## src/rtl/operand_bus_arbiter.sv

```systemverilog
// Round-robin arbiter sharing one operand bus among four requesters with bounded bursts.
// The chosen operand is registered and held under a valid/ready handshake; ack pulses to the served requester.
module operand_bus_arbiter #(
    parameter int WIDTH     = 32,
    parameter int BURST_MAX = 4
) (
    input  logic             clk,
    input  logic             reset,
    input  logic [3:0]       req,
    input  logic [WIDTH-1:0] r0,
    input  logic [WIDTH-1:0] r1,
    input  logic [WIDTH-1:0] r2,
    input  logic [WIDTH-1:0] r3,
    input  logic             out_ready,
    output logic [WIDTH-1:0] operand,
    output logic             out_valid,
    output logic [1:0]       select,
    output logic [3:0]       grant,
    output logic [3:0]       ack
);

    typedef enum logic {ARB = 1'b0, HOLD = 1'b1} state_t;

    localparam logic [3:0] BURST_LIMIT = 4'(BURST_MAX);

    state_t           state_q, state_d;
    logic [WIDTH-1:0] operand_q, operand_d;
    logic [1:0]       select_q, select_d;
    logic [3:0]       grant_q, grant_d;
    logic [1:0]       ptr_q, ptr_d;
    logic [1:0]       last_q, last_d;
    logic [3:0]       burst_cnt_q, burst_cnt_d;
    logic [1:0]       winner;
    logic [1:0]       start_ptr;

    // First set request bit at or after base, wrapping; lowest offset wins.
    function automatic logic [1:0] rr_pick(input logic [3:0] r, input logic [1:0] base);
        logic [1:0] idx;
        rr_pick = base;
        for (int k = 3; k >= 0; k--) begin
            idx = base + 2'(k);
            if (r[idx]) rr_pick = idx;
        end
    endfunction

    always_comb begin
        state_d     = state_q;
        operand_d   = operand_q;
        select_d    = select_q;
        grant_d     = grant_q;
        ptr_d       = ptr_q;
        last_d      = last_q;
        burst_cnt_d = burst_cnt_q;
        winner      = last_q;
        start_ptr   = ptr_q;

        case (state_q)
            ARB: begin
                if (req == 4'b0000) begin
                    burst_cnt_d = 4'd0;
                end else begin
                    if (req[last_q] && (burst_cnt_q != 4'd0) && (burst_cnt_q < BURST_LIMIT)) begin
                        winner      = last_q;
                        burst_cnt_d = burst_cnt_q + 4'd1;
                    end else begin
                        // A finished burst hands priority to the requester after the last one served.
                        start_ptr   = (burst_cnt_q != 4'd0) ? last_q + 2'd1 : ptr_q;
                        ptr_d       = start_ptr;
                        winner      = rr_pick(req, start_ptr);
                        burst_cnt_d = 4'd1;
                    end
                    select_d = winner;
                    grant_d  = 4'b0001 << winner;
                    last_d   = winner;
                    state_d  = HOLD;
                    case (winner)
                        2'd0:    operand_d = r0;
                        2'd1:    operand_d = r1;
                        2'd2:    operand_d = r2;
                        default: operand_d = r3;
                    endcase
                end
            end
            default: begin
                if (out_ready) begin
                    state_d = ARB;
                    grant_d = 4'b0000;
                end
            end
        endcase
    end

    always_ff @(posedge clk) begin
        if (reset) begin
            state_q     <= ARB;
            operand_q   <= '0;
            select_q    <= 2'd0;
            grant_q     <= 4'b0000;
            ptr_q       <= 2'd0;
            last_q      <= 2'd0;
            burst_cnt_q <= 4'd0;
        end else begin
            state_q     <= state_d;
            operand_q   <= operand_d;
            select_q    <= select_d;
            grant_q     <= grant_d;
            ptr_q       <= ptr_d;
            last_q      <= last_d;
            burst_cnt_q <= burst_cnt_d;
        end
    end

    assign operand   = operand_q;
    assign out_valid = (state_q == HOLD);
    assign select    = select_q;
    assign grant     = grant_q;
    assign ack       = grant_q & {4{out_valid & out_ready}};

endmodule

```

## config.mk

```make
export PLATFORM = asap7
export DESIGN_NAME = operand_bus_arbiter
export DESIGN_NICKNAME = d
export VERILOG_FILES = /design/src/rtl/operand_bus_arbiter.sv
export SDC_FILE = /design/constraint.sdc
export NUM_CORES = 1
export LEC_CHECK = 0
export ABC_AREA = 0
export BUFFER_PORTS_ARGS = -buffer_cell BUFx2_ASAP7_75t_R
export CORE_ASPECT_RATIO = 1.75
export CORE_UTILIZATION = 35
export CORNER = WC
export DETAILED_ROUTE_END_ITERATION = 16
export REMOVE_ABC_BUFFERS = 1
export SYNTH_ARGS = -nofsm -noshare
export SYNTH_HDL_FRONTEND = slang
export SYNTH_SLANG_ARGS = --single-unit
```

## constraint.sdc

```tcl
# times in ps, capacitances in fF
create_clock -name clk -period 1647 [get_ports clk]
set_input_delay 164.7 -clock clk [delete_from_list [all_inputs] [get_ports clk]]
set_output_delay 164.7 -clock clk [all_outputs]
set_load 2 [all_outputs]
```

==> results.sh, run 1 <==
export IMPL_outcome="completed"
export IMPL_cts_setup_buffers=0
export IMPL_drive_gt1_share_pct=57.7
export IMPL_die_x_um=10.9
export IMPL_clock_path_buffers=2
export IMPL_max_cap_viol_count=0
export IMPL_ctsHoldBuffers=0
export IMPL_final_setup_tns_ps=0
export IMPL_drtIter0Drc=105
export IMPL_gp_congestion=0.545
export IMPL_ir_drop_uv=707
export IMPL_area_growth_pct=29.6
export IMPL_port_buffer_count=177
export IMPL_reg2regPathDepth=8
export IMPL_antenna_cells=0
export IMPL_grt_pass1_vias=4696
export IMPL_clock_skew_ps=5.70
export IMPL_routedWlPerCell_um=2.18
export IMPL_synth_seq_cells=44
export IMPL_synth_area_leaders="DFFHQNx1, OA21x2, AND3x1"
export IMPL_avgViaCountPerCell=6.65
export IMPL_synth_area_per_cell_um2=0.117
export IMPL_hp_class="in2reg"
export IMPL_final_cell_count_no_fill=679
export IMPL_rows=57
export IMPL_drc=0
export IMPL_yosysSeqAreaShare_pct=26.4
export IMPL_holdPathStages=2
export IMPL_crit_arrival_ps=780
export IMPL_path_class="reg2reg"
export IMPL_dr_pass1_iters=4
export IMPL_netlist_cell_type_count=29
export IMPL_tightestPinTransition_ps=236
export IMPL_grt_max_degree=41
export IMPL_placedCellCount=671
export IMPL_dp_hpwl_um=1150
export IMPL_synth_largest_area_cell="DFFHQNx1"
export IMPL_die_area_um2=192
export IMPL_r2r_setup_slack_ps=932
export IMPL_grt_overflow=0
export IMPL_timing_final_crit_share_pct=43.4
export IMPL_initial_core_util_pct=35.7
export IMPL_netlist_area_leader_share_pct=26.4
export IMPL_p_leak_nw=745
export IMPL_ys_warn_count=1
export IMPL_cts_root_buf="BUFx4"
export IMPL_dr_total_vias=4513
export IMPL_path_clk_slew_ps=40
export IMPL_nets=699
export IMPL_cts_sinks=44
export IMPL_rsz0062_at_grt="false"
export IMPL_cts_buffers=5
export IMPL_wl_um=1480
export IMPL_relSlewSlack_pct=26.2
export IMPL_synth_area_um2=48.7
export IMPL_required_ps=1712
export IMPL_wl_m4_um=134
export IMPL_fin_util_pct=46.3
export IMPL_netlist_instances=416
export IMPL_ant_nets=0
export IMPL_fmax_mhz=1400
export IMPL_slew_viol_final=0
export IMPL_setup_viol=0
export IMPL_power_density_nw_per_um2=1920
export IMPL_core_area_um2=136
export IMPL_endpoint_kind="flop"
export IMPL_dr_wl_m3_um=751
export IMPL_cts_resized_gates=0
export IMPL_die_h_um=17.6
export IMPL_htreeDepth=2
export IMPL_cts_tree="done"
export IMPL_grt_pass1_wl_um=2270
export IMPL_wl_m2_um=452
export IMPL_start_kind="flop"
export IMPL_hold_violations=0
export IMPL_clock_latency_ps=82
export IMPL_period_needed_ps=715
export IMPL_ios=178
export IMPL_critPathMaxFanout=33
export IMPL_grt_usage_pct=9.35
## metal layers
metal | GRT usage (%) | share of wire, %
M7 | 0 | 0
M6 | 0 | 0
M5 | 5.73 | 9.6
M4 | 3.39 | 9.0
M3 | 20.6 | 51
M2 | 15.8 | 30
## placed cells by master (no fill, tap or decap), drive strengths merged
cell type,n
OA21,110
AO221,33
OA22,1
AND2,12
XNOR2,1
AOI211,6
BUF,189
OR4,4
AO211,3
AOI221,1
AO21,21
AND3,59
NOR2,6
DFFHQN,44
NAND2,8
OR3,2
AND4,6
NAND3,2
AOI22,1
OA31,1
OA211,4
AOI21,4
INV,47
## state kept, by name (all words and copies together) (netlist names)
| name | cells |
|---|---|
| grant | 4 |
| out_valid | 1 |
| ptr_q | 2 |
| burst_cnt_q | 3 |
| last_q | 2 |
| operand | 32 |
## cell type report
class / instances / area (um^2)
inverters: 47 / 2.08
well taps: 114 / 3.32
flip-flops and latches: 44 / 12.8
clock buffers: 8 / 1.14
repair buffers: 181 / 13.2
multi-input cells: 285 / 30.5
fillers: 787 / 73.2
## metrics by stage
stage               total power [mW]  worst slack [ps]  hold WS (ps)  instance area (um^2)
finish                         0.121               932          98.2                  63.1
global route                   0.126               899          93.4                  63.1
CTS                            0.122               926          95.7                  63.1
detailed placement             0.103               931           103                  62.0
global placement               0.103               938           104                  62.0
floorplan                     0.0866               914           113                  45.5
## synthesized netlist by cell type, drive strengths merged
master and number:
NAND3 2, AO221 33, AOI211 6, DFFHQN 44, OR4 4, AO211 3
OA31 1, AO21 21, AND2 12, INV 47, NAND2 8, AND3 59
NOR2 6, OR3 2, OA211 4, AOI221 1, XNOR2 1, AOI21 4
OA21 110, AND4 6, BUF 40, OA22 1, AOI22 1
## cell families after synthesis
group	after synthesis	synth area share (%)
and+or+nand+nor	99	18.7
AOI/OAI and AO/OA	185	43.7
DFF	44	26.4
buffers and inverters	87	10.9
xor gates and xnor gates	1	0.329
## final timing paths
check | to | start
hold / removal | burst_cnt_q[2] | reset
hold reg to reg | operand[25] | operand[25]
setup reg to reg | operand[11] | burst_cnt_q[0]
setup / recovery | operand[11] | burst_cnt_q[0]
## report_power, final
part	internal [mW]	total [mW]	switching (mW)
Clock	0.0104	0.0189	0.00852
Combinational	0.0338	0.0662	0.0318
Sequential	0.0335	0.0358	0.00217
## critical path, cell delays in order (launching register included)
cell and delay, ps:
DFFHQNx1 148, AND4x2 92, AO21x2 44, AO221x1 54
AND4x1 48, BUFx2 107, OA22x2 102, AO221x1 63
OA21x2 34
Power figures use the tool's default switching activity.
==> inputs of run 2 (changes only) <==
==> constraint.sdc (replaced) <==
# times in ps, capacitances in fF
create_clock -name clk -period 710 [get_ports clk]
set_input_delay 71 -clock clk [delete_from_list [all_inputs] [get_ports clk]]
set_output_delay 71 -clock clk [all_outputs]
set_load 2 [all_outputs]
==> results.sh, run 2 (synthesis results as in run 1) <==
export IMPL_die_area_um2=192
export IMPL_drive_gt1_share_pct=57.9
export IMPL_htreeDepth=2
export IMPL_hold_violations=0
export IMPL_final_cell_mix="BUFx2, OA21x2, AND3x1"
export IMPL_start_kind="flop"
export IMPL_cts_root_buf="BUFx4"
export IMPL_p_sw_mw=0.0964
export IMPL_wl_um=1420
export IMPL_pwr_share_comb_pct=57.9
export IMPL_grt_usage_pct=8.92
export IMPL_period_needed_ps=621
export IMPL_grt_pass1_wl_um=2180
export IMPL_swShare_pct=36.5
export IMPL_slew_viol_final=0
export IMPL_seqPwrFrac_pct=31.4
export IMPL_antenna_cells=0
export IMPL_finalWorstSetupSlack_ps=88.5
export IMPL_routedWlPerCell_um=2.08
export IMPL_initial_core_util_pct=35.7
export IMPL_clock_path_buffers=2
export IMPL_required_ps=791
export IMPL_port_buffer_count=177
export IMPL_nets=704
export IMPL_ant_nets=0
export IMPL_critPathMaxFanout=34
export IMPL_ctsHoldBuffers=0
export IMPL_die_x_um=10.9
export IMPL_timing_final_crit_share_pct=87.5
export IMPL_fmax_mhz=1610
export IMPL_cts_buffers=5
export IMPL_drtIter0Drc=115
export IMPL_path_class="reg2reg"
export IMPL_grt_max_degree=35
export IMPL_setup_viol=0
export IMPL_max_cap_viol_count=0
export IMPL_cts_sinks=44
export IMPL_cts_setup_buffers=0
export IMPL_final_common_cell="BUFx2"
export IMPL_dr_total_vias=4504
export IMPL_gp_congestion=0.601
export IMPL_rows=57
export IMPL_crit_arrival_ps=702
export IMPL_tightestPinTransition_ps=201
export IMPL_area_growth_pct=29.3
export IMPL_cts_resized_gates=0
export IMPL_fin_util_pct=46.2
export IMPL_dr_pass1_iters=4
export IMPL_hp_class="in2reg"
export IMPL_avgViaCountPerCell=6.60
export IMPL_power_density_nw_per_um2=4190
export IMPL_core_area_um2=136
export IMPL_grt_pass1_vias=4588
export IMPL_clock_skew_ps=4.26
export IMPL_largest_register_ffs=32
export IMPL_hold_slack_ps=6.25
export IMPL_dp_hpwl_um=1140
export IMPL_outcome="completed"
export IMPL_ios=178
export IMPL_relSlewSlack_pct=37.3
export IMPL_endpoint_kind="flop"
export IMPL_dp_slack_ps=98.5
export IMPL_die_h_um=17.6
export IMPL_ir_drop_uv=1060
export IMPL_final_setup_tns_ps=0
export IMPL_clkPwrFrac_pct=10.7
export IMPL_clock_latency_ps=81
export IMPL_fill_cells=774
export IMPL_rsz0062_at_grt="false"
export IMPL_cts_tree="done"
export IMPL_p_leak_nw=741
export IMPL_drc=0
export IMPL_cell_internal_pwr_mw=0.167
export IMPL_path_clk_slew_ps=36
export IMPL_power_mw=0.264
export IMPL_grt_overflow=0
run 2: final cells by class:
class	instances	area (um^2)	area share [%]
Clock buffer	5	0.510	0.811
Sequential cell	44	12.8	20.4
Timing Repair Buffer	186	13.6	21.6
Multi-Input combinational cell	285	30.5	48.5
Tap cell	114	3.32	5.28
Inverter	47	2.08	3.31
Clock inverter	1	0.0729	0.116
run 2: final timing paths:
| kind | from | to | slack, ps | cells after the start |
|---|---|---|---|---|
| max | burst_cnt_q[0] | operand[7] | 89 | 8 |
| min | reset | burst_cnt_q[2] | 6 | 2 |
| max reg2reg | burst_cnt_q[0] | operand[7] | 89 | 8 |
| min reg2reg | operand[25] | operand[25] | 105 | 2 |
run 2: stage by stage:
step                instances  cell area (um^2)
floorplan                 376              45.5
global placement          676              62.4
detailed placement        676              62.4
CTS                       682              63.0
global route              682              63.0
finish                    682              63.0
run 2: critical path, stage by stage, from the launching register on:
cell and delay [ps]:
DFFHQNx1 141, AND4x2 89, AO21x2 45, AOI221x1 34, OR4x1 79, BUFx2 88
AND3x1 50, OA21x2 35, AO221x1 46
run 2: per-layer routing:
layer | GRT usage [%] | routed length, um | vias up
M7 | 0 | 0 | -
M6 | 0 | 0 | 0
M5 | 5.36 | 134 | 0
M4 | 3.68 | 128 | 111
M3 | 18.9 | 695 | 293
M2 | 15.6 | 460 | 2285
M1 | - | - | 1815
run 2: power by group through the flow:
stage	sequential [mW]	clock (mW)	combinational, mW
3_5_place_dp	0.0853	0	0.153
3_3_place_gp	0.0853	0	0.152
5_1_grt	0.0834	0.0305	0.161
6_report	0.0828	0.0282	0.153
2_1_floorplan	0.0847	0	0.115
4_1_cts	0.0829	0.0293	0.154
==> inputs of run 3 (changes only) <==
--- a/config.mk
+++ b/config.mk
@@ -8,9 +8,10 @@
 export ABC_AREA = 0
 export BUFFER_PORTS_ARGS = -buffer_cell BUFx2_ASAP7_75t_R
 export CORE_ASPECT_RATIO = 1.75
-export CORE_UTILIZATION = 35
+export CORE_UTILIZATION = 49
 export CORNER = WC
 export DETAILED_ROUTE_END_ITERATION = 16
+export PLACE_DENSITY = 0.83
 export REMOVE_ABC_BUFFERS = 1
 export SYNTH_ARGS = -nofsm -noshare
 export SYNTH_HDL_FRONTEND = slang
==> results.sh, run 3 (synthesis results as in run 1) <==
export IMPL_fin_util_pct=64.4
export IMPL_endpoint_kind="flop"
export IMPL_dp_slack_ps=101
export IMPL_clock_latency_ps=82
export IMPL_cts_tree="done"
export IMPL_placement_cell_area_um2=61.9
export IMPL_worstPathCellList="AND4x2 -> AO21x2 -> AOI221x1 -> OR4x1 -> BUFx2 -> AND3x1 -> OA21x2 -> AO221x1"
export IMPL_relSlewSlack_pct=38.3
export IMPL_cpMaxStageDelayCell="DFFHQNx1"
export IMPL_ctsHoldBuffers=0
export IMPL_setup_viol=0
export IMPL_final_cell_count_no_fill=666
export IMPL_required_ps=790
export IMPL_outcome="completed"
export IMPL_fmax_mhz=1610
export IMPL_htreeDepth=2
export IMPL_final_cell_mix="BUFx2, OA21x2, AND3x1"
export IMPL_ir_drop_uv=1140
export IMPL_wl_um=1370
export IMPL_finalWorstSetupSlack_ps=87.8
export IMPL_tightestPinTransition_ps=197
export IMPL_cts_root_buf="BUFx4"
export IMPL_dr_pass1_iters=4
export IMPL_die_h_um=15.2
export IMPL_gp_congestion=0.613
export IMPL_area_growth_pct=28.8
export IMPL_grt_usage_pct=11.6
export IMPL_slew_viol_final=0
export IMPL_max_stage_delay_ps=140
export IMPL_p_leak_nw=746
export IMPL_cp_top_family="simple AND/OR/NAND/NOR gates"
export IMPL_power_mw=0.269
export IMPL_start_kind="flop"
export IMPL_max_cap_viol_count=0
export IMPL_ant_nets=0
export IMPL_clock_path_buffers=2
export IMPL_ios=178
export IMPL_clock_skew_ps=5.27
export IMPL_cts_resized_gates=0
export IMPL_rows=48
export IMPL_hold_slack_ps=6.45
export IMPL_die_area_um2=145
export IMPL_initial_core_util_pct=50.0
export IMPL_grt_max_degree=38
export IMPL_largest_register_ffs=32
export IMPL_hp_class="in2reg"
export IMPL_drive_gt1_share_pct=58.1
export IMPL_grt_overflow=0
export IMPL_final_setup_tns_ps=0
export IMPL_power_density_nw_per_um2=4290
export IMPL_drc=0
export IMPL_timing_final_crit_share_pct=87.6
export IMPL_final_common_cell="BUFx2"
export IMPL_critPathMaxFanout=37
export IMPL_drtIter0Drc=102
export IMPL_path_class="reg2reg"
export IMPL_routedWlPerCell_um=2.05
export IMPL_placedCellCount=659
export IMPL_dp_hpwl_um=1110
export IMPL_avgViaCountPerCell=7.01
export IMPL_worst_path_buf_inv=1
export IMPL_nets=705
export IMPL_hold_violations=0
export IMPL_port_buffer_count=177
export IMPL_cts_setup_buffers=0
export IMPL_cts_sinks=44
export IMPL_cts_buffers=5
export IMPL_path_clk_slew_ps=37
export IMPL_antenna_cells=0
export IMPL_period_needed_ps=622
export IMPL_rsz0062_at_grt="false"
export IMPL_grt_pass1_vias=4724
export IMPL_dr_total_vias=4666
export IMPL_die_x_um=9.53
export IMPL_final_area_um2=62.7
export IMPL_core_area_um2=97.3
export IMPL_grt_pass1_wl_um=2140
export IMPL_crit_arrival_ps=702
## run 3: cell types whose count changed in the layout (fill, tap and decap cells not counted), sizes merged
cell,delta
BUF,+3
INV,-1
## run 3: cell type report
type / instances / area [um^2]
sequential: 44 / 12.8
clock buffer: 7 / 0.787
tap: 96 / 2.80
multi-input combinational: 285 / 30.5
timing repair buffer: 187 / 13.6
inverter: 47 / 2.08
fill: 581 / 34.6
## run 3: layer usage
metal	GRT usage (%)	part of all wire, %	wire length, um
M2	18.5	28	377
M3	25.2	51	698
M4	4.65	10	139
M5	8.05	11	151
M6	0	0	0
M7	0	0	0
## run 3: final timing paths
kind	startpoint	end	slack [ps]	cells after the start
worst max register to register	burst_cnt_q[0]	operand[10]	88	8
worst max-delay path	burst_cnt_q[0]	operand[10]	88	8
worst min register to register	operand[2]	operand[2]	106	2
worst min-delay path	reset	burst_cnt_q[2]	6	2
## run 3: power by group
| group | internal [mW] | leakage, nW | total, mW | switching [mW] |
|---|---|---|---|---|
| combinational | 0.0785 | 610 | 0.153 | 0.0738 |
| clock | 0.0157 | 13.4 | 0.0335 | 0.0178 |
| sequential | 0.0778 | 122 | 0.0828 | 0.00484 |
